The PDK used here is IHP SG13G2 with a modified .lib file: the timing, capacitance and power values were changed, while the .lef, .gds and wire RC files are unchanged. All results below are for the modified .lib, and differ from what the original PDK gives.

==> src/rtl/led_blink_driver.sv <==
// led_blink_driver
//    Turns a one-cycle trigger strobe into a timed blink pattern on an LED pin:
//    blink_num blinks, each ON_TICKS cycles lit followed by OFF_TICKS cycles
//    dark. busy is high while the pattern plays. done strobes for one cycle
//    when the last off period ends.
//
//    Optional feature macro: LED_BLINK_RETRIGGER_EN
//       defined   : a valid trigger while busy restarts the pattern with the
//                   new blink_num (no done for the aborted pattern)
//       undefined : triggers while busy are ignored
//
// Ports
//    CLK        in   system clock (5 MHz), rising edge
//    RST        in   synchronous active-low reset
//    trigger    in   event strobe
//    blink_num  in   [3:0] blinks requested (0 = ignore trigger)
//    led        out  LED pin, registered; LED_ACTIVE means lit
//    busy       out  pattern in progress, registered
//    done       out  one-cycle completion strobe, registered
//
// state | meaning
// ------+---------------------------------------------
// IDLE  | no pattern; waiting for a trigger
// ON    | LED lit; cnt counts up to ON_TICKS-1
// OFF   | LED dark; cnt counts up to OFF_TICKS-1; rem blinks still to go

module led_blink_driver #(
   parameter int unsigned ON_TICKS   = 500000,
   parameter int unsigned OFF_TICKS  = 500000,
   parameter int unsigned CNT_W      = 20,
   parameter logic        LED_ACTIVE = 1'b1
) (
   input  logic       CLK,
   input  logic       RST,
   input  logic       trigger,
   input  logic [3:0] blink_num,
   output logic       led,
   output logic       busy,
   output logic       done
);

   typedef enum logic [1:0] {
      S_IDLE = 2'd0,
      S_ON   = 2'd1,
      S_OFF  = 2'd2
   } state_t;

   localparam logic [CNT_W-1:0] ON_LAST  = CNT_W'(ON_TICKS - 1);
   localparam logic [CNT_W-1:0] OFF_LAST = CNT_W'(OFF_TICKS - 1);

   state_t           state, state_nxt;
   logic [CNT_W-1:0] cnt, cnt_nxt;
   logic [3:0]       rem, rem_nxt;
   logic             led_nxt, busy_nxt, done_nxt;
   logic             start_ok;

   assign start_ok = trigger && (blink_num != 4'd0);

   always_ff @(posedge CLK) begin
      if (!RST) begin
         state <= S_IDLE;
         cnt   <= '0;
         rem   <= 4'd0;
         led   <= ~LED_ACTIVE;
         busy  <= 1'b0;
         done  <= 1'b0;
      end else begin
         state <= state_nxt;
         cnt   <= cnt_nxt;
         rem   <= rem_nxt;
         led   <= led_nxt;
         busy  <= busy_nxt;
         done  <= done_nxt;
      end
   end

   always_comb begin
      state_nxt = state;
      cnt_nxt   = cnt;
      rem_nxt   = rem;
      done_nxt  = 1'b0;

      case (state)
         S_IDLE: begin
            if (start_ok) begin
               rem_nxt   = blink_num;
               cnt_nxt   = '0;
               state_nxt = S_ON;
            end
         end

         S_ON: begin
`ifdef LED_BLINK_RETRIGGER_EN
            if (start_ok) begin
               rem_nxt   = blink_num;
               cnt_nxt   = '0;
               state_nxt = S_ON;
            end else
`endif
            if (cnt == ON_LAST) begin
               cnt_nxt   = '0;
               rem_nxt   = rem - 4'd1;
               state_nxt = S_OFF;
            end else begin
               cnt_nxt = cnt + CNT_W'(1);
            end
         end

         S_OFF: begin
`ifdef LED_BLINK_RETRIGGER_EN
            // A restart also wins over the final off-period expiry, so an
            // aborted pattern never reports done.
            if (start_ok) begin
               rem_nxt   = blink_num;
               cnt_nxt   = '0;
               state_nxt = S_ON;
            end else
`endif
            if (cnt == OFF_LAST) begin
               cnt_nxt = '0;
               if (rem != 4'd0) begin
                  state_nxt = S_ON;
               end else begin
                  state_nxt = S_IDLE;
                  done_nxt  = 1'b1;
               end
            end else begin
               cnt_nxt = cnt + CNT_W'(1);
            end
         end

         default: begin
            state_nxt = S_IDLE;
            cnt_nxt   = '0;
            rem_nxt   = 4'd0;
         end
      endcase

      // Outputs are registered from the next state so they change on the
      // same edge as the transition.
      led_nxt  = (state_nxt == S_ON) ? LED_ACTIVE : ~LED_ACTIVE;
      busy_nxt = (state_nxt != S_IDLE);
   end

endmodule

==> config.mk <==
export PLATFORM = ihp-sg13g2
export DESIGN_NAME = led_blink_driver
export DESIGN_NICKNAME = d
export VERILOG_FILES = /design/src/rtl/led_blink_driver.sv
export SDC_FILE = /design/constraint.sdc
export NUM_CORES = 1
export LEC_CHECK = 0
export BUFFER_PORTS_ARGS = -buffer_cell sg13g2_buf_2
export CAP_MARGIN = 15
export CORE_ASPECT_RATIO = 1.25
export CORE_UTILIZATION = 50
export CTS_BUF_LIST = sg13g2_buf_4
export CTS_CLUSTER_DIAMETER = 30
export DETAILED_ROUTE_END_ITERATION = 12
export LIB_FILES = /design/modified/sg13g2_stdcell_typ_1p20V_25C.lib
export PLACE_DENSITY_LB_ADDON = 0.25
export SLEW_MARGIN = 20
export SYNTH_ARGS = -nofsm -noshare
export SYNTH_HDL_FRONTEND = slang
export SYNTH_SLANG_ARGS = --single-unit
==> constraint.sdc <==
create_clock -name CLK -period 1.2 [get_ports CLK]
set_input_delay 0.12 -clock CLK [delete_from_list [all_inputs] [get_ports CLK]]
set_output_delay 0.12 -clock CLK [all_outputs]
set_load 0.05 [all_outputs]
==> ihp-sg13g2_excerpts/config.mk <==
# Excerpt of ihp-sg13g2/config.mk
# A value set with ?= is a default, which the design's own settings replace.
export DONT_USE_CELLS += \
sg13g2_lgcp_1 \
sg13g2_sighold \
sg13g2_slgcp_1 \
sg13g2_dfrbp_2
export MIN_ROUTING_LAYER    ?= Metal2
export MAX_ROUTING_LAYER    ?= Metal5
==> ihp-sg13g2_excerpts/tech.lef <==
# Excerpt of ihp-sg13g2/lef/sg13g2_tech.lef
LAYER Metal1
  TYPE ROUTING ;
  DIRECTION HORIZONTAL ;
  PITCH 0.42 ;
  WIDTH 0.16 ;
END Metal1
LAYER Metal2
  TYPE ROUTING ;
  DIRECTION VERTICAL ;
  PITCH 0.48 ;
  WIDTH 0.20 ;
END Metal2
LAYER Metal3
  TYPE ROUTING ;
  DIRECTION HORIZONTAL ;
  PITCH 0.42 ;
  WIDTH 0.20 ;
END Metal3
LAYER Metal4
  TYPE ROUTING ;
  DIRECTION VERTICAL ;
  PITCH 0.48 ;
  WIDTH 0.20 ;
END Metal4
LAYER Metal5
  TYPE ROUTING ;
  DIRECTION HORIZONTAL ;
  PITCH 0.42 ;
  WIDTH 0.20 ;
END Metal5
# Excerpt of ihp-sg13g2/lef/sg13g2_stdcell.lef
SITE CoreSite
  CLASS CORE ;
  SIZE 0.48 BY 3.78 ;
END CoreSite
==> ihp-sg13g2_excerpts/setRC.tcl <==
# Excerpt of ihp-sg13g2/setRC.tcl
# Resistance in kohm and capacitance in pF, per um of wire. Final timing uses extracted values instead.
set_layer_rc -layer Metal2 -resistance 2.53519E-03 -capacitance 1.69121E-04
set_layer_rc -layer Metal3 -resistance 1.54329E-03 -capacitance 1.82832E-04
set_layer_rc -layer Metal4 -resistance 6.31424E-04 -capacitance 1.66454E-04
set_layer_rc -layer Metal5 -resistance 6.84051E-04 -capacitance 8.57431E-05
set_wire_rc -signal -resistance 2.07259E-03 -capacitance 1.73072E-04
set_wire_rc -clock -resistance 2.48603E-03 -capacitance 1.44812E-04
==> ihp-sg13g2_excerpts/modified/cells.lib <==
/* Modified .lib (not the original IHP SG13G2 values) */
/* An excerpt, not the whole library; the values are the modified ones that the flow read. Cells:
   for some kinds of gate, the type with the most instances after synthesis of run 1. Some cells of
   the worst setup path after synthesis of run 1 are included. Some of that path's arcs have their
   delay table, with only the index points near the path's slews and loads. Of an arc's conditions,
   only those that set its delay on the path are kept. Further tables are examples, with their first
   few index points only. Other cells, attributes and tables are omitted. */
/* /design/modified/sg13g2_stdcell_typ_1p20V_25C.lib (modified) */
library (sg13g2_stdcell_typ_1p20V_25C) {
  delay_model : table_lookup;
  capacitive_load_unit (1,pf);
  leakage_power_unit : "1pW";
  time_unit : "1ns";
  voltage_unit : "1V";
  input_threshold_pct_fall : 50;
  input_threshold_pct_rise : 50;
  nom_voltage : 1.2;
  output_threshold_pct_fall : 50;
  output_threshold_pct_rise : 50;
  slew_lower_threshold_pct_fall : 20;
  slew_lower_threshold_pct_rise : 20;
  slew_upper_threshold_pct_fall : 80;
  slew_upper_threshold_pct_rise : 80;
  power_lut_template (POWER_7x7ds1) {
    variable_1 : input_transition_time;
    variable_2 : total_output_net_capacitance;
  }
  lu_table_template (TIMING_DELAY_7x7ds1) {
    variable_1 : input_net_transition;
    variable_2 : total_output_net_capacitance;
  }
  power_lut_template (passive_POWER_7x1ds1) {
    variable_1 : input_transition_time;
  }
  cell (sg13g2_a21oi_1) {
    area : 9.072;
    cell_leakage_power : 207.203;
    pin (Y) {
      direction : "output";
      function : "!((A1*A2)+B1)";
      timing () {
        related_pin : "A1";
        timing_sense : negative_unate;
        timing_type : combinational;
        cell_rise (TIMING_DELAY_7x7ds1) {
          index_1 ("0.0186, 0.0966, 0.174");
          index_2 ("0.001, 0.0234");
          values ( \
            "0.0408119, 0.155472", \
            "0.0632036, 0.183711", \
            "0.0754608, 0.207453" \
          );
        }
      }
      internal_power () {
        related_pin : "B1";
        rise_power (POWER_7x7ds1) {
          index_1 ("0.0186, 0.0966, 0.174");
          index_2 ("0.001, 0.0234");
          values ( \
            "0.00229297, 0.00275047", \
            "0.00223219, 0.00249601", \
            "0.00238965, 0.00241774" \
          );
        }
      }
    }
    pin (A1) {
      direction : "input";
      capacitance : 0.002381;
    }
    pin (A2) {
      direction : "input";
      capacitance : 0.0024091;
    }
    pin (B1) {
      direction : "input";
      capacitance : 0.00227385;
    }
  }
  cell (sg13g2_and2_1) {
    area : 9.072;
    cell_leakage_power : 243.57;
    pin (X) {
      direction : "output";
      function : "(A*B)";
    }
    pin (A) {
      direction : "input";
      capacitance : 0.00231373;
    }
    pin (B) {
      direction : "input";
      capacitance : 0.00230787;
    }
  }
  cell (sg13g2_and3_2) {
    area : 12.7008;
    pin (X) {
      direction : "output";
      function : "(A*B*C)";
      timing () {
        related_pin : "A";
        timing_sense : positive_unate;
        timing_type : combinational;
        cell_fall (TIMING_DELAY_7x7ds1) {
          index_1 ("0.0186, 0.0966, 0.174");
          index_2 ("0.001, 0.0468, 0.078");
          values ( \
            "0.0848593, 0.160837, 0.202027", \
            "0.129999, 0.207135, 0.248469", \
            "0.161069, 0.241136, 0.282669" \
          );
        }
      }
    }
    pin (A) {
      direction : "input";
      capacitance : 0.00232456;
    }
    pin (B) {
      direction : "input";
      capacitance : 0.0022968;
    }
    pin (C) {
      direction : "input";
      capacitance : 0.00230033;
    }
  }
  cell (sg13g2_and4_1) {
    area : 14.5152;
    pin (X) {
      direction : "output";
      function : "(A*B*C*D)";
      timing () {
        related_pin : "B";
        timing_sense : positive_unate;
        timing_type : combinational;
        cell_rise (TIMING_DELAY_7x7ds1) {
          index_1 ("0.0186, 0.0966");
          index_2 ("0.001, 0.0234");
          values ( \
            "0.147996, 0.244525", \
            "0.182173, 0.279032" \
          );
        }
      }
    }
    pin (A) {
      direction : "input";
      capacitance : 0.00215649;
    }
    pin (B) {
      direction : "input";
      capacitance : 0.00227117;
    }
    pin (C) {
      direction : "input";
      capacitance : 0.00226698;
    }
    pin (D) {
      direction : "input";
      capacitance : 0.00227423;
    }
  }
  cell (sg13g2_buf_1) {
    area : 7.2576;
    cell_leakage_power : 187.539;
    pin (X) {
      direction : "output";
      function : "A";
      timing () {
        related_pin : "A";
        timing_sense : positive_unate;
        timing_type : combinational;
        cell_rise (TIMING_DELAY_7x7ds1) {
          index_1 ("0.0186, 0.0966");
          index_2 ("0.001, 0.0234");
          values ( \
            "0.0447308, 0.103784", \
            "0.0746769, 0.134305" \
          );
        }
      }
    }
    pin (A) {
      direction : "input";
      capacitance : 0.00224076;
    }
  }
  cell (sg13g2_dfrbpq_1) {
    area : 48.9888;
    cell_leakage_power : 612.619;
    pin (Q) {
      direction : "output";
      function : "IQ";
      timing () {
        related_pin : "CLK";
        timing_sense : non_unate;
        timing_type : rising_edge;
        cell_rise (TIMING_DELAY_7x7ds1) {
          index_1 ("0.0186, 0.0966");
          index_2 ("0.001, 0.0234");
          values ( \
            "0.162564, 0.230418", \
            "0.201638, 0.27009" \
          );
        }
      }
    }
    pin (CLK) {
      direction : "input";
      capacitance : 0.00246502;
      internal_power () {
        rise_power (passive_POWER_7x1ds1) {
          index_1 ("0.0186, 0.0966");
          values ( \
            "0.0127038, 0.0122596" \
          );
        }
      }
    }
    pin (D) {
      direction : "input";
      capacitance : 0.00126346;
    }
    pin (RESET_B) {
      direction : "input";
      capacitance : 0.00452713;
    }
    ff (IQ,IQN) {
      clear : "RESET_B'";
      clocked_on : "CLK";
      next_state : "D";
    }
  }
  cell (sg13g2_inv_1) {
    area : 5.4432;
    cell_leakage_power : 126.006;
    pin (Y) {
      direction : "output";
      function : "!(A)";
      timing () {
        related_pin : "A";
        timing_sense : negative_unate;
        timing_type : combinational;
        cell_rise (TIMING_DELAY_7x7ds1) {
          index_1 ("0.0186, 0.0966, 0.174");
          index_2 ("0.001, 0.0234, 0.039");
          values ( \
            "0.0195365, 0.0806521, 0.12173", \
            "0.0378417, 0.12101, 0.163725", \
            "0.0469863, 0.152978, 0.200675" \
          );
        }
      }
    }
    pin (A) {
      direction : "input";
      capacitance : 0.00246601;
    }
  }
  cell (sg13g2_mux2_1) {
    area : 18.144;
    cell_leakage_power : 266.046;
    pin (X) {
      direction : "output";
      function : "(!S*A0)+(S*A1)";
      timing () {
        related_pin : "S";
        timing_sense : negative_unate;
        timing_type : combinational;
        when : "(A0 * !A1)";
        cell_rise (TIMING_DELAY_7x7ds1) {
          index_1 ("0.0186, 0.0966, 0.174");
          index_2 ("0.001, 0.0234");
          values ( \
            "0.154853, 0.247637", \
            "0.199476, 0.2924", \
            "0.227228, 0.320117" \
          );
        }
      }
    }
    pin (A0) {
      direction : "input";
      capacitance : 0.00247469;
    }
    pin (A1) {
      direction : "input";
      capacitance : 0.0025673;
    }
    pin (S) {
      direction : "input";
      capacitance : 0.00449478;
    }
  }
  cell (sg13g2_nand2_1) {
    area : 7.2576;
    cell_leakage_power : 108.869;
    pin (Y) {
      direction : "output";
      function : "!(A*B)";
    }
    pin (A) {
      direction : "input";
      capacitance : 0.00230874;
    }
    pin (B) {
      direction : "input";
      capacitance : 0.0023825;
    }
  }
  cell (sg13g2_nand3_1) {
    area : 9.072;
    pin (Y) {
      direction : "output";
      function : "!(A*B*C)";
      timing () {
        related_pin : "C";
        timing_sense : negative_unate;
        timing_type : combinational;
        cell_fall (TIMING_DELAY_7x7ds1) {
          index_1 ("0.0186, 0.0966, 0.174");
          index_2 ("0.001, 0.0234");
          values ( \
            "0.0628662, 0.211764", \
            "0.0911822, 0.246139", \
            "0.109878, 0.275201" \
          );
        }
      }
    }
    pin (A) {
      direction : "input";
      capacitance : 0.00230382;
    }
    pin (B) {
      direction : "input";
      capacitance : 0.00240759;
    }
    pin (C) {
      direction : "input";
      capacitance : 0.00238334;
    }
  }
  cell (sg13g2_nor2_1) {
    area : 7.2576;
    cell_leakage_power : 87.0697;
    pin (Y) {
      direction : "output";
      function : "!(A+B)";
      timing () {
        related_pin : "A";
        timing_sense : negative_unate;
        timing_type : combinational;
        cell_rise (TIMING_DELAY_7x7ds1) {
          index_1 ("0.0186, 0.0966");
          index_2 ("0.001, 0.0234, 0.039");
          values ( \
            "0.0335583, 0.138334, 0.210157", \
            "0.0524885, 0.163232, 0.235297" \
          );
        }
      }
    }
    pin (A) {
      direction : "input";
      capacitance : 0.00246295;
    }
    pin (B) {
      direction : "input";
      capacitance : 0.00236444;
    }
  }
  cell (sg13g2_o21ai_1) {
    area : 9.072;
    cell_leakage_power : 205.157;
    pin (Y) {
      direction : "output";
      function : "!((A1+A2)*B1)";
      timing () {
        related_pin : "A1";
        timing_sense : negative_unate;
        timing_type : combinational;
        cell_rise (TIMING_DELAY_7x7ds1) {
          index_1 ("0.0186, 0.0966");
          index_2 ("0.001, 0.0234, 0.039");
          values ( \
            "0.0661731, 0.221391, 0.327674", \
            "0.0943948, 0.253472, 0.360035" \
          );
        }
      }
      internal_power () {
        related_pin : "B1";
        rise_power (POWER_7x7ds1) {
          index_1 ("0.0186, 0.0966");
          index_2 ("0.001, 0.0234, 0.039");
          values ( \
            "0.00291718, 0.00380181, 0.00378868", \
            "0.002653, 0.00339524, 0.00346237" \
          );
        }
      }
    }
    pin (A1) {
      direction : "input";
      capacitance : 0.00225894;
    }
    pin (A2) {
      direction : "input";
      capacitance : 0.0022382;
    }
    pin (B1) {
      direction : "input";
      capacitance : 0.00215045;
    }
  }
  cell (sg13g2_or3_1) {
    area : 12.7008;
    cell_leakage_power : 117.046;
    pin (X) {
      direction : "output";
      function : "(A+B+C)";
      timing () {
        related_pin : "A";
        timing_sense : positive_unate;
        timing_type : combinational;
        cell_rise (TIMING_DELAY_7x7ds1) {
          index_1 ("0.0186, 0.0966");
          index_2 ("0.001, 0.0234");
          values ( \
            "0.0748854, 0.153349", \
            "0.122313, 0.201233" \
          );
        }
      }
    }
    pin (A) {
      direction : "input";
      capacitance : 0.00189379;
    }
    pin (B) {
      direction : "input";
      capacitance : 0.00184517;
    }
    pin (C) {
      direction : "input";
      capacitance : 0.00175425;
    }
  }
  cell (sg13g2_tiehi) {
    area : 7.2576;
    cell_leakage_power : 106.842;
    pin (L_HI) {
      direction : "output";
      function : "1";
    }
  }
  cell (sg13g2_xnor2_1) {
    area : 14.5152;
    cell_leakage_power : 190.872;
    pin (Y) {
      direction : "output";
      function : "!(A^B)";
      timing () {
        related_pin : "A";
        timing_sense : non_unate;
        timing_type : combinational;
        cell_rise (TIMING_DELAY_7x7ds1) {
          index_1 ("0.0186, 0.0966");
          index_2 ("0.001, 0.0234, 0.039");
          values ( \
            "0.0630995, 0.216241, 0.320563", \
            "0.0950478, 0.253556, 0.3583" \
          );
        }
      }
    }
    pin (A) {
      direction : "input";
      capacitance : 0.00466609;
    }
    pin (B) {
      direction : "input";
      capacitance : 0.0042233;
    }
  }
}
(results with the modified .lib)
Word level (Yosys, flattened, before mapping)
Cells that the tools add are included.
{"block": "word_totals", "word_cells": 36, "inputBits": 7, "out_inout_bits": 3, "reg_bits": 29}
{"block": "op_classes", "n_eq_ne": 6, "muxes": 13, "reduce_logical": 8, "n_bitwise": 1, "addsub": 2}
{"operator": "$mux W20", "n": 2}
{"operator": "$pmux W20 S2", "n": 1}
{"operator": "$add A20 B1 Y20 const B", "n": 1}
{"operator": "$eq A20 B19 Y1 const B", "n": 1}
{"operator": "$pmux W4 S3", "n": 1}
{"operator": "$mux W4", "n": 2}
{"operator": "$reduce_bool A4 Y1", "n": 2}
{"operator": "$mux W2", "n": 3}
{"operator": "$pmux W2 S3", "n": 1}
{"operator": "$reduce_and A3 Y1", "n": 2}
{"operator": "$eq A2 B1 Y1 const B", "n": 2}
{"operator": "$ne A2 B2 Y1 const B", "n": 2}
{"operator": "$sub A4 B1 Y4 const B", "n": 1}
{"operator": "$mux W1", "n": 3}
{"operator": "$eq A2 B2 Y1 const B", "n": 1}
{"operator": "$logic_not A2 Y1", "n": 1}
{"operator": "$reduce_bool A2 Y1", "n": 1}
{"operator": "$reduce_or A2 Y1", "n": 1}
{"operator": "$logic_and A1 B1 Y1", "n": 1}
{"operator": "$not A1 Y1", "n": 1}

Logic depth before layout (Yosys ltp)
Gate-level depths: netlist of run 1.
{"block": "depth", "word_depth": 6, "depth_mapped": 6, "depth_no_buf": 5}

Worst setup path after synthesis of run 1
Ideal clock, no wire load.
{"block": "synth_path", "path_kind": "register to register", "from": "reg cnt[16]", "to": "reg rem[2]", "path_buffers": 0, "required_time_ns": 1.075, "synth_period_minus_slack_ns": 1.195, "path_stages_with_launch": 6, "setup_ns": 0.125, "path_slack_ns": 0.005, "arrival_time_ns": 1.069, "cell_sequence": "dfrbpq_1 -> and4_1 -> and4_2 -> nand3_1 -> and3_2 -> mux2_1"}
{"block": "synth_via", "elab_chain_cells": 3}
{"element": "start, declared", "line_no": "52", "text": "logic [CNT_W-1:0] cnt, cnt_nxt;"}
{"element": "start signal, assigned", "line_no": "69", "text": "cnt <= cnt_nxt;"}
{"element": "$eq A20 B19 Y1", "line_no": "100", "text": "if (cnt == ON_LAST) begin"}
{"element": "$ne A2 B2 Y1 (no source line)"}
{"element": "$reduce_and A3 Y1 (no source line)"}
{"element": "end signal, assigned", "line_no": "70", "text": "rem <= rem_nxt;"}
{"element": "end, declared", "line_no": "53", "text": "logic [3:0] rem, rem_nxt;"}
No other way between the ends.
A chain may end at the register's enable or synchronous reset.

Final worst setup path of run 1
{"block": "layout_path", "from": "reg cnt[18]", "to": "reg rem[2]"}
The elaborated chain is that of the path after synthesis.

Use of the excerpt's cells after synthesis of run 1
{"cell_type": "dfrbpq_1", "n": 28, "area_um2": 1371.7}
{"cell_type": "a21oi_1", "n": 26, "area_um2": 235.9}
{"cell_type": "o21ai_1", "n": 21, "area_um2": 190.5}
{"cell_type": "nand2_1", "n": 14, "area_um2": 101.6}
{"cell_type": "nand3_1", "n": 12, "area_um2": 108.9}
{"cell_type": "inv_1", "n": 11, "area_um2": 59.9}
{"cell_type": "nor2_1", "n": 10, "area_um2": 72.6}
{"cell_type": "or3_1", "n": 9, "area_um2": 114.3}
{"cell_type": "and2_1", "n": 6, "area_um2": 54.4}
{"cell_type": "mux2_1", "n": 5, "area_um2": 90.7}
{"cell_type": "xnor2_1", "n": 3, "area_um2": 43.5}
{"cell_type": "buf_1", "n": 3, "area_um2": 21.8}
{"cell_type": "and4_1", "n": 2, "area_um2": 29.0}
{"cell_type": "and3_2", "n": 1, "area_um2": 12.7}
{"cell_type": "tiehi", "n": 1, "area_um2": 7.3}
{"cell_type": "types not in the excerpt (18)", "n": 45, "area_um2": 513.4}
{"cell_type": "total", "n": 197, "area_um2": 3028.2}

Cell delays on the worst setup path before layout of run 1
Ideal clock, no wire load.
{"block": "synth_path_start", "path_kind": "register to register", "launch_clock_arrival_ns": 0.0000}
{"cell_type": "dfrbpq_1", "arc": "CLK->Q", "edges": "rise->rise", "input_transition_ns": 0.0000, "output_load_pF": 0.0162, "arc_delay_ns": 0.1991}
{"cell_type": "and4_1", "arc": "B->X", "edges": "rise->rise", "input_transition_ns": 0.0784, "output_load_pF": 0.0045, "arc_delay_ns": 0.1893}
{"cell_type": "and4_2", "arc": "A->X", "edges": "rise->rise", "input_transition_ns": 0.0524, "output_load_pF": 0.0146, "arc_delay_ns": 0.2155}
{"cell_type": "nand3_1", "arc": "C->Y", "edges": "rise->fall", "input_transition_ns": 0.0752, "output_load_pF": 0.0065, "arc_delay_ns": 0.1211}
{"cell_type": "and3_2", "arc": "A->X", "edges": "fall->fall", "input_transition_ns": 0.1355, "output_load_pF": 0.0156, "arc_delay_ns": 0.1706}
{"cell_type": "mux2_1", "arc": "S->X", "edges": "fall->rise", "input_transition_ns": 0.0495, "output_load_pF": 0.0012, "arc_delay_ns": 0.1736}
{"block": "synth_capture", "arrival_time_ns": 1.0692, "required_time_ns": 1.0746, "path_slack_ns": 0.0054}

(results with the modified .lib)
==> out/metrics.yaml, run 1 <==
pwr:
  cellInternalPower_mw: 1.74
  p_leak_nw: 237
  seqPwrFrac_pct: 74.3
  power_switching_uw: 269
  vdd_drop_max_mv: 6.50
  netSwitchingFraction_pct: 13.4
  combPwrFrac_pct: 7.8
  powerDensity_nw_per_um2: 549
  p_clk_share_pct: 17.9
global_routing:
  grt_first_pass_wirelength_mm: 8.45
  grt-ovfl-total: 0
  grt_usage_pct: 5.95
  grt_max_degree: 9
  grt_antenna_before_repair: 0
  grt_pass1_vias: 1530
min_path:
  min_path_type: "primary input to flop"
  min-delay-start: "RST"
clocking:
  h-tree-depth: 2
  clk_latency_ns: 0.17
  clockBufferDepth: 2
  clkTransAtPathRegs_ns: 0.04
  numCtsBuffers: 5
  cts_sinks: 28
  root_buffer: "buf_4"
  cts_tree: "done"
placed_design:
  port_buffers: 9
  placed_area_um2: 3490
  place_congestion: 0.476
  hpwl_mm: 3.98
  preCtsSetupSlack_ns: -0.0120
  dp_cells: 260
die:
  fp-row-count: 22
  start_util_pct: 52.7
  fp.dieH_um: 122
  taps: 0
  die_w_um: 105
  coreArea_um2: 5750
  pin_count: 10
  die_area_um2: 12800
worst_setup_path:
  critPathLaunchType: "flop"
  worstPathMaxFanout: 4
  crit_required_ns: 1.25
  rrSetupSlack_ns: -0.03
  cp.arrival_ns: 1.28
  startpoint: "cnt[18]$_SDFFE_PN0P_"
  end_kind: "flop"
  critical_path_class: "flop to flop"
  rr_startpoint: "cnt[18]$_SDFFE_PN0P_"
detailed_routing:
  routed_wl_mm: 5.09
  ant_nets: 0
  route.vias.total: 1604
  via_per_inst: 5.88
  post_drt_wl_per_cell_um: 18.7
  drt_iter0_drc: 76
  drc: 0
  drtPass1Iterations: 4
finish:
  final_common_cell: "buf_1"
  final_cell_mix: "34 x buf_1, 28 x tiehi, 26 x dfrbpq_1, 25 x a21oi_1, 21 x o21ai_1"
  design_area_um2: 3660
  fin_nets: 282
  num_antenna_cells: 0
  drive_gt1_share_pct: 10.3
  area_growth_pct: 20.9
  stdcell_count: 273
timing:
  rsz0062_at_grt: "true"
  worst_slack_ns: -0.0343
  period_minus_slack_ns: 1.23
  drv_slew: 0
  period_share_pct: 103
  setup_viol: 4
  timing.slew.headroom_pct: 90.1
  fmax_mhz: 810
  finalHoldViolCount: 0
  worst_pin_slew_ns: 0.247
  drv_fanout: 0
  finClkSkew_ns: 0.00123
logic_synthesis:
  synth.yosys.seq_area_share_pct: 45.3
  synth_cell_type_count: 33
  synth.avg_cell_area_um2: 15.4
  yosysWarnings: 1
  synthCells: 197
  synth_area_um2: 3030
  yosys_register_bits: 28
run_status:
  violations: "setup timing"
  outcome: "complete, but fails checks"
run:
  drv_cap: 0
## power by group through the flow
stage                     clock, mW  sequential (mW)  combinational, mW
after floorplan                   0             1.52              0.101
after global routing          0.411             1.49              0.172
after detailed placement          0             1.51              0.153
final                         0.359             1.49              0.157
after CTS                     0.375             1.49              0.154
after global placement            0             1.51              0.154
## cells in the mapped netlist
| master | instances | share of area (%) |
|---|---|---|
| inv_1 | 11 | 2.0 |
| nand3_1 | 12 | 3.6 |
| mux2_1 | 5 | 3.0 |
| and3_1 | 3 | 1.3 |
| nor4_1 | 4 | 1.4 |
| nor2_1 | 10 | 2.4 |
| dfrbpq_1 | 28 | 45 |
| or3_1 | 9 | 3.8 |
| and3_2 | 1 | 0.42 |
| or2_1 | 4 | 1.2 |
| a21o_1 | 1 | 0.42 |
| buf_1 | 3 | 0.72 |
| tiehi | 1 | 0.24 |
| a22oi_1 | 2 | 0.72 |
| or4_1 | 4 | 1.9 |
| nand4_1 | 6 | 2.2 |
| nor3_1 | 2 | 0.60 |
| and2_1 | 6 | 1.8 |
| buf_4 | 1 | 0.48 |
| xnor2_1 | 3 | 1.4 |
| o21ai_1 | 21 | 6.3 |
| and4_1 | 2 | 0.96 |
| xor2_1 | 1 | 0.48 |
| nor4_2 | 1 | 0.72 |
| buf_2 | 1 | 0.30 |
| nand2_1 | 14 | 3.4 |
| nand3b_1 | 1 | 0.42 |
| a221oi_1 | 1 | 0.48 |
| nand2b_1 | 7 | 2.1 |
| and4_2 | 1 | 0.54 |
| nor3_2 | 1 | 0.54 |
| nor2b_1 | 4 | 1.2 |
| a21oi_1 | 26 | 7.8 |
## area by class of cell
type / instances / area, um^2
Clock buffer: 5 / 72.6
Fill cell: 337 / 2090
Inverter: 11 / 59.9
Multi-Input combinational cell: 152 / 1560
Sequential cell: 28 / 1380
Tie cell: 28 / 203
Timing Repair Buffer: 49 / 388
## state kept, by name, summed over array words and instances, names as in the netlist
signal and count:
busy 1, cnt 20, done 1, led 1, rem 4, state 1
## worst max-delay path, stage by stage (launching register included)
cell      delay, ns
dfrbpq_1       0.20
and4_1         0.20
and4_2         0.23
nand3_1        0.12
and3_2         0.17
mux2_1         0.19
## worst paths after layout
check	to	cells past startpoint
max	rem[2]$_SDFFE_PN0P_	5
min	cnt[0]$_SDFFE_PN0P_	3
max reg2reg	rem[2]$_SDFFE_PN0P_	5
min reg2reg	cnt[19]$_SDFFE_PN0P_	2
## logic make-up after synthesis
logic type	Yosys count	synth area share, %
XOR/XNOR	4	1.92
multiplexers	5	3.00
AND/OR/NAND/NOR	92	30.4
flip-flops	28	45.3
buffers and inverters	16	3.48
other	1	0.240
AO/OA/AOI/OAI	51	15.7
## through the flow
| step | setup TNS [ns] | util [%] | hold slack (ns) | total power [mW] |
|---|---|---|---|---|
| 2_1_floorplan | 0 | - | 0.200 | 1.62 |
| 3_3_place_gp | 0 | 60.8 | 0.294 | 1.66 |
| 3_5_place_dp | -0.0206 | 60.8 | 0.290 | 1.66 |
| 4_1_cts | -0.0809 | 62.7 | 0.104 | 2.02 |
| 5_1_grt | -0.458 | 63.7 | 0.104 | 2.08 |
| 6_report | -0.0849 | 63.7 | 0.112 | 2.01 |
## layer usage
layer   up-vias  share of wire, %  routed length (um)  track usage [%]
Metal5        -                 0                   0                0
Metal4        0               2.7                 140                0
Metal3       31                38                1960             8.45
Metal2      715                59                3000             16.5
Metal1      858                 -                   -                -
## what timing repair did
action,CTS,global route
setup buffers,5,6
hold buffers,0,0
endpoints found under the hold margin,0,0
cloned,0,0
endpoints found under the setup margin,4,14
gates resized for setup,0,9
pin swaps,3,11
Note: power is estimated with default switching activity, not from simulation.
==> inputs of run 2 (changes only) <==
--- a/config.mk
+++ b/config.mk
@@ -11,9 +11,10 @@
 export CORE_UTILIZATION = 50
 export CTS_BUF_LIST = sg13g2_buf_4
 export CTS_CLUSTER_DIAMETER = 30
+export CTS_CLUSTER_SIZE = 6
 export DETAILED_ROUTE_END_ITERATION = 12
 export LIB_FILES = /design/modified/sg13g2_stdcell_typ_1p20V_25C.lib
-export PLACE_DENSITY_LB_ADDON = 0.25
+export PLACE_DENSITY = 0.8
 export SLEW_MARGIN = 20
 export SYNTH_ARGS = -nofsm -noshare
 export SYNTH_HDL_FRONTEND = slang
(results with the modified .lib)
==> run 2 against run 1 <==
Compared with the run above: the run still ends with setup timing unresolved; worst setup slack better by 0.0019 ns; sequential power about the same; register-to-register slack about the same; highest routed layer unchanged.
==> out/metrics.yaml, run 2 (same netlist as run 1, synthesis figures left out) <==
run_status:
  outcome: "complete, but fails checks"
  violations: "setup timing"
placed_design:
  placed_area_um2: 3490  # -0.10%
  place_congestion: 0.493  # +3.6%
  hpwl_mm: 3.98  # about the same
  port_buffers: 9  # unchanged
  preCtsSetupSlack_ns: -0.0593  # -0.0473 ns
detailed_routing:
  post_drt_wl_per_cell_um: 19.1  # +2.6%
  route.vias.total: 1598  # -0.37%
  drc: 0  # unchanged
  drt_iter0_drc: 119  # +57%
  ant_nets: 0  # unchanged
  via_per_inst: 5.88  # about the same
  drtPass1Iterations: 4  # unchanged
  routed_wl_mm: 5.21  # +2.2%
clocking:
  h-tree-depth: 2  # unchanged
  clockBufferDepth: 2  # unchanged
  root_buffer: "buf_4"
  numCtsBuffers: 5  # unchanged
  clkTransAtPathRegs_ns: 0.04  # about the same
  cts_sinks: 28  # unchanged
  postCtsHoldBufs: 0  # unchanged
  cts_tree: "done"
  clk_latency_ns: 0.18  # about the same
worst_setup_path:
  crit_chain: "and4_1 > and4_2 > nand3_1 > and3_2 > mux2_1"
  cp_slowest_cell: "and4_2"
  cp_slowest_stage_delay_ns: 0.24  # about the same
  cp.arrival_ns: 1.28  # about the same
  critical_path_class: "flop to flop"
  crit_required_ns: 1.25  # about the same
  critPathLaunchType: "flop"
  crit_buf_inv: 0  # unchanged
  worstPathMaxFanout: 4  # unchanged
  cp_top_family: "simple AND/OR/NAND/NOR gates"
  end_kind: "flop"
pwr:
  seqPwrFrac_pct: 73.9  # -0.4 points
  cellInternalPower_mw: 1.74  # +0.15%
  p_clk_share_pct: 18.2  # +0.3 points
  power_mw: 2.02  # +0.56%
  powerDensity_nw_per_um2: 550  # +0.16%
  netSwitchingFraction_pct: 13.7  # +0.35 points
  combPwrFrac_pct: 8.0  # +0.2 points
  p_leak_nw: 242  # +2.2%
  power_switching_uw: 278  # +3.2%
  vdd_drop_max_mv: 5.57  # -14%
die:
  fp.dieH_um: 122  # unchanged
  die_area_um2: 12800  # unchanged
  taps: 0  # unchanged
  start_util_pct: 52.7  # unchanged
  fp-row-count: 22  # unchanged
  pin_count: 10  # unchanged
  die_w_um: 105  # unchanged
  coreArea_um2: 5750  # unchanged
global_routing:
  grt_antenna_before_repair: 0  # unchanged
  grt-busiest-layer: "Metal2"
  metal3_usage_pct: 8.91  # +0.46 points
  grt_pass1_vias: 1523  # -0.46%
  grtUsagemetal4_pct: 0  # unchanged
  grt_max_degree: 9  # unchanged
  grt-ovfl-total: 0  # unchanged
  grt_usage_pct: 6.10  # +0.15 points
  use_metal2_pct: 16.6  # +0.079 points
  grt_first_pass_wirelength_mm: 8.57  # +1.4%
timing:
  drv_fanout: 0  # unchanged
  finalHoldViolCount: 0  # unchanged
  worst_pin_slew_ns: 0.246  # -0.000933 ns
  worst_slack_ns: -0.0324  # +0.00192 ns
  fmax_mhz: 811  # +0.16%
  drv_slew: 0  # unchanged
  period_share_pct: 103  # -0.16 points
  finClkSkew_ns: 0.00334  # +0.00211 ns
  rsz0062_at_grt: "true"
  timing.slew.headroom_pct: 90.2  # about the same
  fin_tns_setup_ns: -0.107  # -0.0219 ns
  period_minus_slack_ns: 1.23  # -0.00192 ns
  setup_viol: 5  # +1
finish:
  fin_nets: 281  # -0.35%
  largest_register_ffs: 20  # unchanged
  final_cell_mix: "28 x tiehi, 27 x buf_1, 26 x dfrbpq_1, 23 x a21oi_1, 21 x o21ai_1"
  n_fill_cell: 319  # -5.3%
  area_growth_pct: 21.3
  fin_util_pct: 63.9  # +0.25 points
  regMostFlops: "cnt"
  final_common_cell: "tiehi"
  num_antenna_cells: 0  # unchanged
  drive_gt1_share_pct: 13.6  # +3.3 points
  top_regs: "cnt x20, rem x4"
  design_area_um2: 3670  # +0.40%
run:
  drv_cap: 0  # unchanged
min_path:
  min_path_type: "primary input to flop"
-- run 2: final cells by class --
cell class	count	area [um^2]	area share (%)
timing repair buffer	48	392	10.7
tie	28	203	5.53
multi-input combinational	152	1570	42.8
sequential	28	1380	37.4
clock buffer	5	72.6	1.98
inverter	11	59.9	1.63
-- run 2: what timing repair did --
action                     CTS  global route
hold endpoints to repair     0             0
setup endpoints to repair    6            17
setup buffers                4             5
gates resized for setup      1            14
cloned                       0             0
pin swaps                    6            13
-- run 2: routing by layer --
layer	vias to the layer above	routed length, um
Metal3	42	2090
Metal5	-	0
Metal1	854	-
Metal4	0	178
Metal2	702	2940
-- run 2: stage by stage --
stage	hold WS, ns	instances
final	0.116	272
after global placement	0.290	258
after global routing	0.101	272
after floorplan	0.200	224
after detailed placement	0.296	258
after CTS	0.106	267
-- run 2: path summary, 6_finish.rpt --
| check | from | slack (ns) | depth (start not counted) | endpoint |
|---|---|---|---|---|
| worst min register to register | cnt[19]$_SDFFE_PN0P_ | 0.32 | 2 | cnt[19]$_SDFFE_PN0P_ |
| worst max register to register | cnt[15]$_SDFFE_PN0P_ | -0.03 | 5 | rem[1]$_SDFFE_PN0P_ |
| worst max-delay path | cnt[15]$_SDFFE_PN0P_ | -0.03 | 5 | rem[1]$_SDFFE_PN0P_ |
| worst min-delay path | RST | 0.12 | 3 | cnt[0]$_SDFFE_PN0P_ |
-- run 2: worst register-to-register path, stage delays in order, from the launching register on --
cell	delay, ns
dfrbpq_1	0.19
and4_1	0.22
and4_2	0.24
nand3_1	0.11
and3_2	0.16
mux2_1	0.19
-- run 2: power groups by stage --
| stage | clock (mW) | sequential (mW) | combinational [mW] |
|---|---|---|---|
| CTS | 0.379 | 1.49 | 0.158 |
| floorplan | 0 | 1.52 | 0.101 |
| finish | 0.367 | 1.49 | 0.161 |
| global route | 0.414 | 1.49 | 0.178 |
| global placement | 0 | 1.51 | 0.153 |
| detailed placement | 0 | 1.51 | 0.155 |
==> inputs of run 3 (changes only) <==
--- a/config.mk
+++ b/config.mk
@@ -5,6 +5,7 @@
 export SDC_FILE = /design/constraint.sdc
 export NUM_CORES = 1
 export LEC_CHECK = 0
+export ABC_AREA = 1
 export BUFFER_PORTS_ARGS = -buffer_cell sg13g2_buf_2
 export CAP_MARGIN = 15
 export CORE_ASPECT_RATIO = 1.25
@@ -13,6 +14,7 @@
 export CTS_CLUSTER_DIAMETER = 30
 export CTS_CLUSTER_SIZE = 6
 export DETAILED_ROUTE_END_ITERATION = 12
+export HOLD_SLACK_MARGIN = 0.15
 export LIB_FILES = /design/modified/sg13g2_stdcell_typ_1p20V_25C.lib
 export PLACE_DENSITY = 0.8
 export SLEW_MARGIN = 20
(results with the modified .lib)
==> run 3 against run 2 <==
Compared with the run above: register-to-register slack better by 0.14 ns; total power down 1.2%; fmax is 13% higher; synthesized cell count rose by 9.1%; sequential share of layout area grew 3.0 points; the run now ends clean; cell area shrank 7.4%.
==> out/metrics.yaml, run 3 <==
logic_synthesis:
  yosys_register_bits: 28  # unchanged
  synth.yosys.seq_area_share_pct: 46.5  # +1.2 points
  synthCells: 215  # +9.1%
  synthFlopType: "dfrbpq_1"
  yosysMostFrequentCell: "nor2_1"
  synth_cell_type_count: 20  # -39%
  synthTopCellsByArea: "dfrbpq_1 47%, nor2_1 13%, nor3_1 8.6%, inv_1 5.5%, a21oi_1 3.7%"
  synth.avg_cell_area_um2: 13.7  # -11%
  yosysWarnings: 1  # unchanged
  synth_top_area_share_pct: 46.5  # +1.2 points
  synth_area_um2: 2950  # -2.6%
  synth_common_cells: "52 x nor2_1, 30 x inv_1, 28 x dfrbpq_1, 28 x nor3_1, 13 x nand2_1"
  synth_top_area_cell: "dfrbpq_1"
die:
  fp.dieH_um: 121  # -0.95%
  taps: 0  # unchanged
  die_area_um2: 12500  # -1.8%
  fp-row-count: 22  # unchanged
  die_w_um: 104  # -0.88%
  start_util_pct: 52.0  # -0.67 points
  coreArea_um2: 5670  # -1.4%
  pin_count: 10  # unchanged
global_routing:
  grt_max_degree: 9  # unchanged
  grt_pass1_vias: 1420  # -6.8%
  grt-ovfl-total: 0  # unchanged
  grt_first_pass_wirelength_mm: 7.67  # -11%
  grt_usage_pct: 5.51  # -0.59 points
  grt_antenna_before_repair: 0  # unchanged
detailed_routing:
  ant_nets: 0  # unchanged
  drtPass1Iterations: 4  # unchanged
  post_drt_wl_per_cell_um: 17.0  # -11%
  routed_wl_mm: 4.50  # -14%
  drt_iter0_drc: 72  # -39%
  drc: 0  # unchanged
  route.vias.total: 1433  # -10%
  via_per_inst: 5.41  # -8.0%
timing:
  drv_slew: 0  # unchanged
  timing.slew.headroom_pct: 92.5  # +2.3 points
  period_share_pct: 91.2  # -12 points
  worst_slack_ns: 0.106  # +0.138 ns
  timing.hold.ws_ns: 0.194  # +0.0777 ns
  worst_pin_slew_ns: 0.189  # -0.0572 ns
  setup_viol: 0  # -5
  finClkSkew_ns: 0.00603  # +0.00269 ns
  fmax_mhz: 914  # +13%
  fin_tns_setup_ns: 0  # +0.107 ns
  drv_fanout: 0  # unchanged
  finalHoldViolCount: 0  # unchanged
  period_minus_slack_ns: 1.09  # -0.138 ns
worst_setup_path:
  r2r_end: "cnt[19]$_SDFFE_PN0P_"
  critPathLaunchType: "flop"
  cp_slowest_stage_delay_ns: 0.23  # about the same
  crit_required_ns: 1.24  # about the same
  critical_path_class: "flop to flop"
  reg2regPathDepth: 9  # +4
  crit_chain: "nor2b_1 > nand2_1 > nor3_2 > nand2_2 > nor4_2 > nand2_1 > nor2_1 > nor2_1 > nor3_1"
  cp_slowest_cell: "dfrbpq_1"
  rr_startpoint: "cnt[8]$_SDFFE_PN0P_"
  worstPathMaxFanout: 5  # +1
  end_kind: "flop"
  rrSetupSlack_ns: 0.11  # +0.14 ns
  crit_buf_inv: 0  # unchanged
  cp_top_family: "simple AND/OR/NAND/NOR gates"
  cp.arrival_ns: 1.13  # -0.15 ns
placed_design:
  port_buffers: 9  # unchanged
  place_congestion: 0.436  # -12%
  preCtsSetupSlack_ns: 0.0827  # +0.142 ns
  hpwl_mm: 3.67  # -7.9%
min_path:
  min_to: "rem[1]$_SDFFE_PN0P_"
  min-delay-start: "blink_num[1]"
  min_path_type: "primary input to flop"
  whs_path_depth: 5  # +2
pwr:
  vdd_drop_max_mv: 4.32  # -22%
  powerDensity_nw_per_um2: 587  # +6.7%
  p_leak_nw: 246  # +1.5%
clocking:
  clk_latency_ns: 0.17  # about the same
  cts_tree: "done"
  clkTransAtPathRegs_ns: 0.04  # about the same
  h-tree-depth: 2  # unchanged
  root_buffer: "buf_4"
  cts_sinks: 28  # unchanged
  clockBufferDepth: 2  # unchanged
  numCtsBuffers: 5  # unchanged
finish:
  final_cell_mix: "51 x nor2_1, 30 x inv_1, 28 x tiehi, 27 x nor3_1, 25 x dfrbpq_1"
  fin_util_pct: 60.0  # -3.9 points
  top_regs: "cnt x20, rem x4"
  regMostFlops: "cnt"
  area_growth_pct: 15.4
  largest_register_ffs: 20  # unchanged
  fin_nets: 274  # -2.5%
  final_common_cell: "nor2_1"
  num_antenna_cells: 0  # unchanged
  drive_gt1_share_pct: 16.6  # +3.0 points
run:
  drv_cap: 0  # unchanged
run_status:
  outcome: "finished, final reports clean"
[run 3: cell type report]
cell class / instances / area, um^2
Clock buffer: 5 / 72.6
Multi-Input combinational cell: 150 / 1380
Tie cell: 28 / 203
Sequential cell: 28 / 1380
Inverter: 33 / 185
Fill cell: 355 / 2270
Timing Repair Buffer: 21 / 187
[run 3: worst max-delay path by stage]
stage                                   start                    to  slack [ns]  cells past startpoint
after detailed placement  cnt[0]$_SDFFE_PN0P_  cnt[19]$_SDFFE_PN0P_        0.08                     10
after global placement    cnt[0]$_SDFFE_PN0P_  cnt[19]$_SDFFE_PN0P_        0.10                     10
after floorplan                led$_SDFF_PN0_  cnt[11]$_SDFFE_PN0P_        0.17                      8
after global routing      cnt[9]$_SDFFE_PN0P_  cnt[19]$_SDFFE_PN0P_      -0.005                     10
after CTS                 cnt[0]$_SDFFE_PN0P_  cnt[19]$_SDFFE_PN0P_        0.06                     10
final                     cnt[8]$_SDFFE_PN0P_  cnt[19]$_SDFFE_PN0P_        0.11                      9
[run 3: repair_timing]
item                                    in CTS  in global routing
setup buffers                                0                  3
gates resized for setup                      0                  6
endpoints found under the setup margin       0                  7
hold buffers                                 1                  0
hold endpoints to repair                     1                  0
[run 3: where the power goes]
group,switching (mW),total [mW],internal (mW)
Clock,0.171,0.358,0.186
Combinational,0.0902,0.152,0.0613
Sequential,0.00769,1.49,1.48
[run 3: cell families (layout without fill, tap and decap cells)]
group                  count (synthesis)  after routing  share of synthesized area [%]
buffers and inverters                 36             59                           7.02
AND/OR/NAND/NOR                      129            129                           38.8
XOR/XNOR                               3              3                           1.48
flip-flops                            28             28                           46.5
other                                  1             28                          0.246
AO/OA/AOI/OAI                         18             18                           5.90
[run 3: metal layers]
| layer | GRT usage, % | wire, um | vias up |
|---|---|---|---|
| Metal5 | 0 | 0 | - |
| Metal4 | 0 | 106 | 0 |
| Metal3 | 7.82 | 1850 | 26 |
| Metal2 | 15.3 | 2540 | 615 |
| Metal1 | - | - | 792 |
[run 3: through the flow]
stage               power, mW  cell area [um^2]  std cells
finish                   2.00              3400        265
global route             2.07              3400        265
CTS                      2.01              3360        262
detailed placement       1.65              3270        256
global placement         1.65              3270        256
floorplan                1.60              3140        242
[run 3: worst min-delay path, cell delays in order]
cell	delay, ns
buf_2	0.06
a22oi_1	0.07
nor2_1	0.03
a21oi_1	0.03
nor2_1	0.02
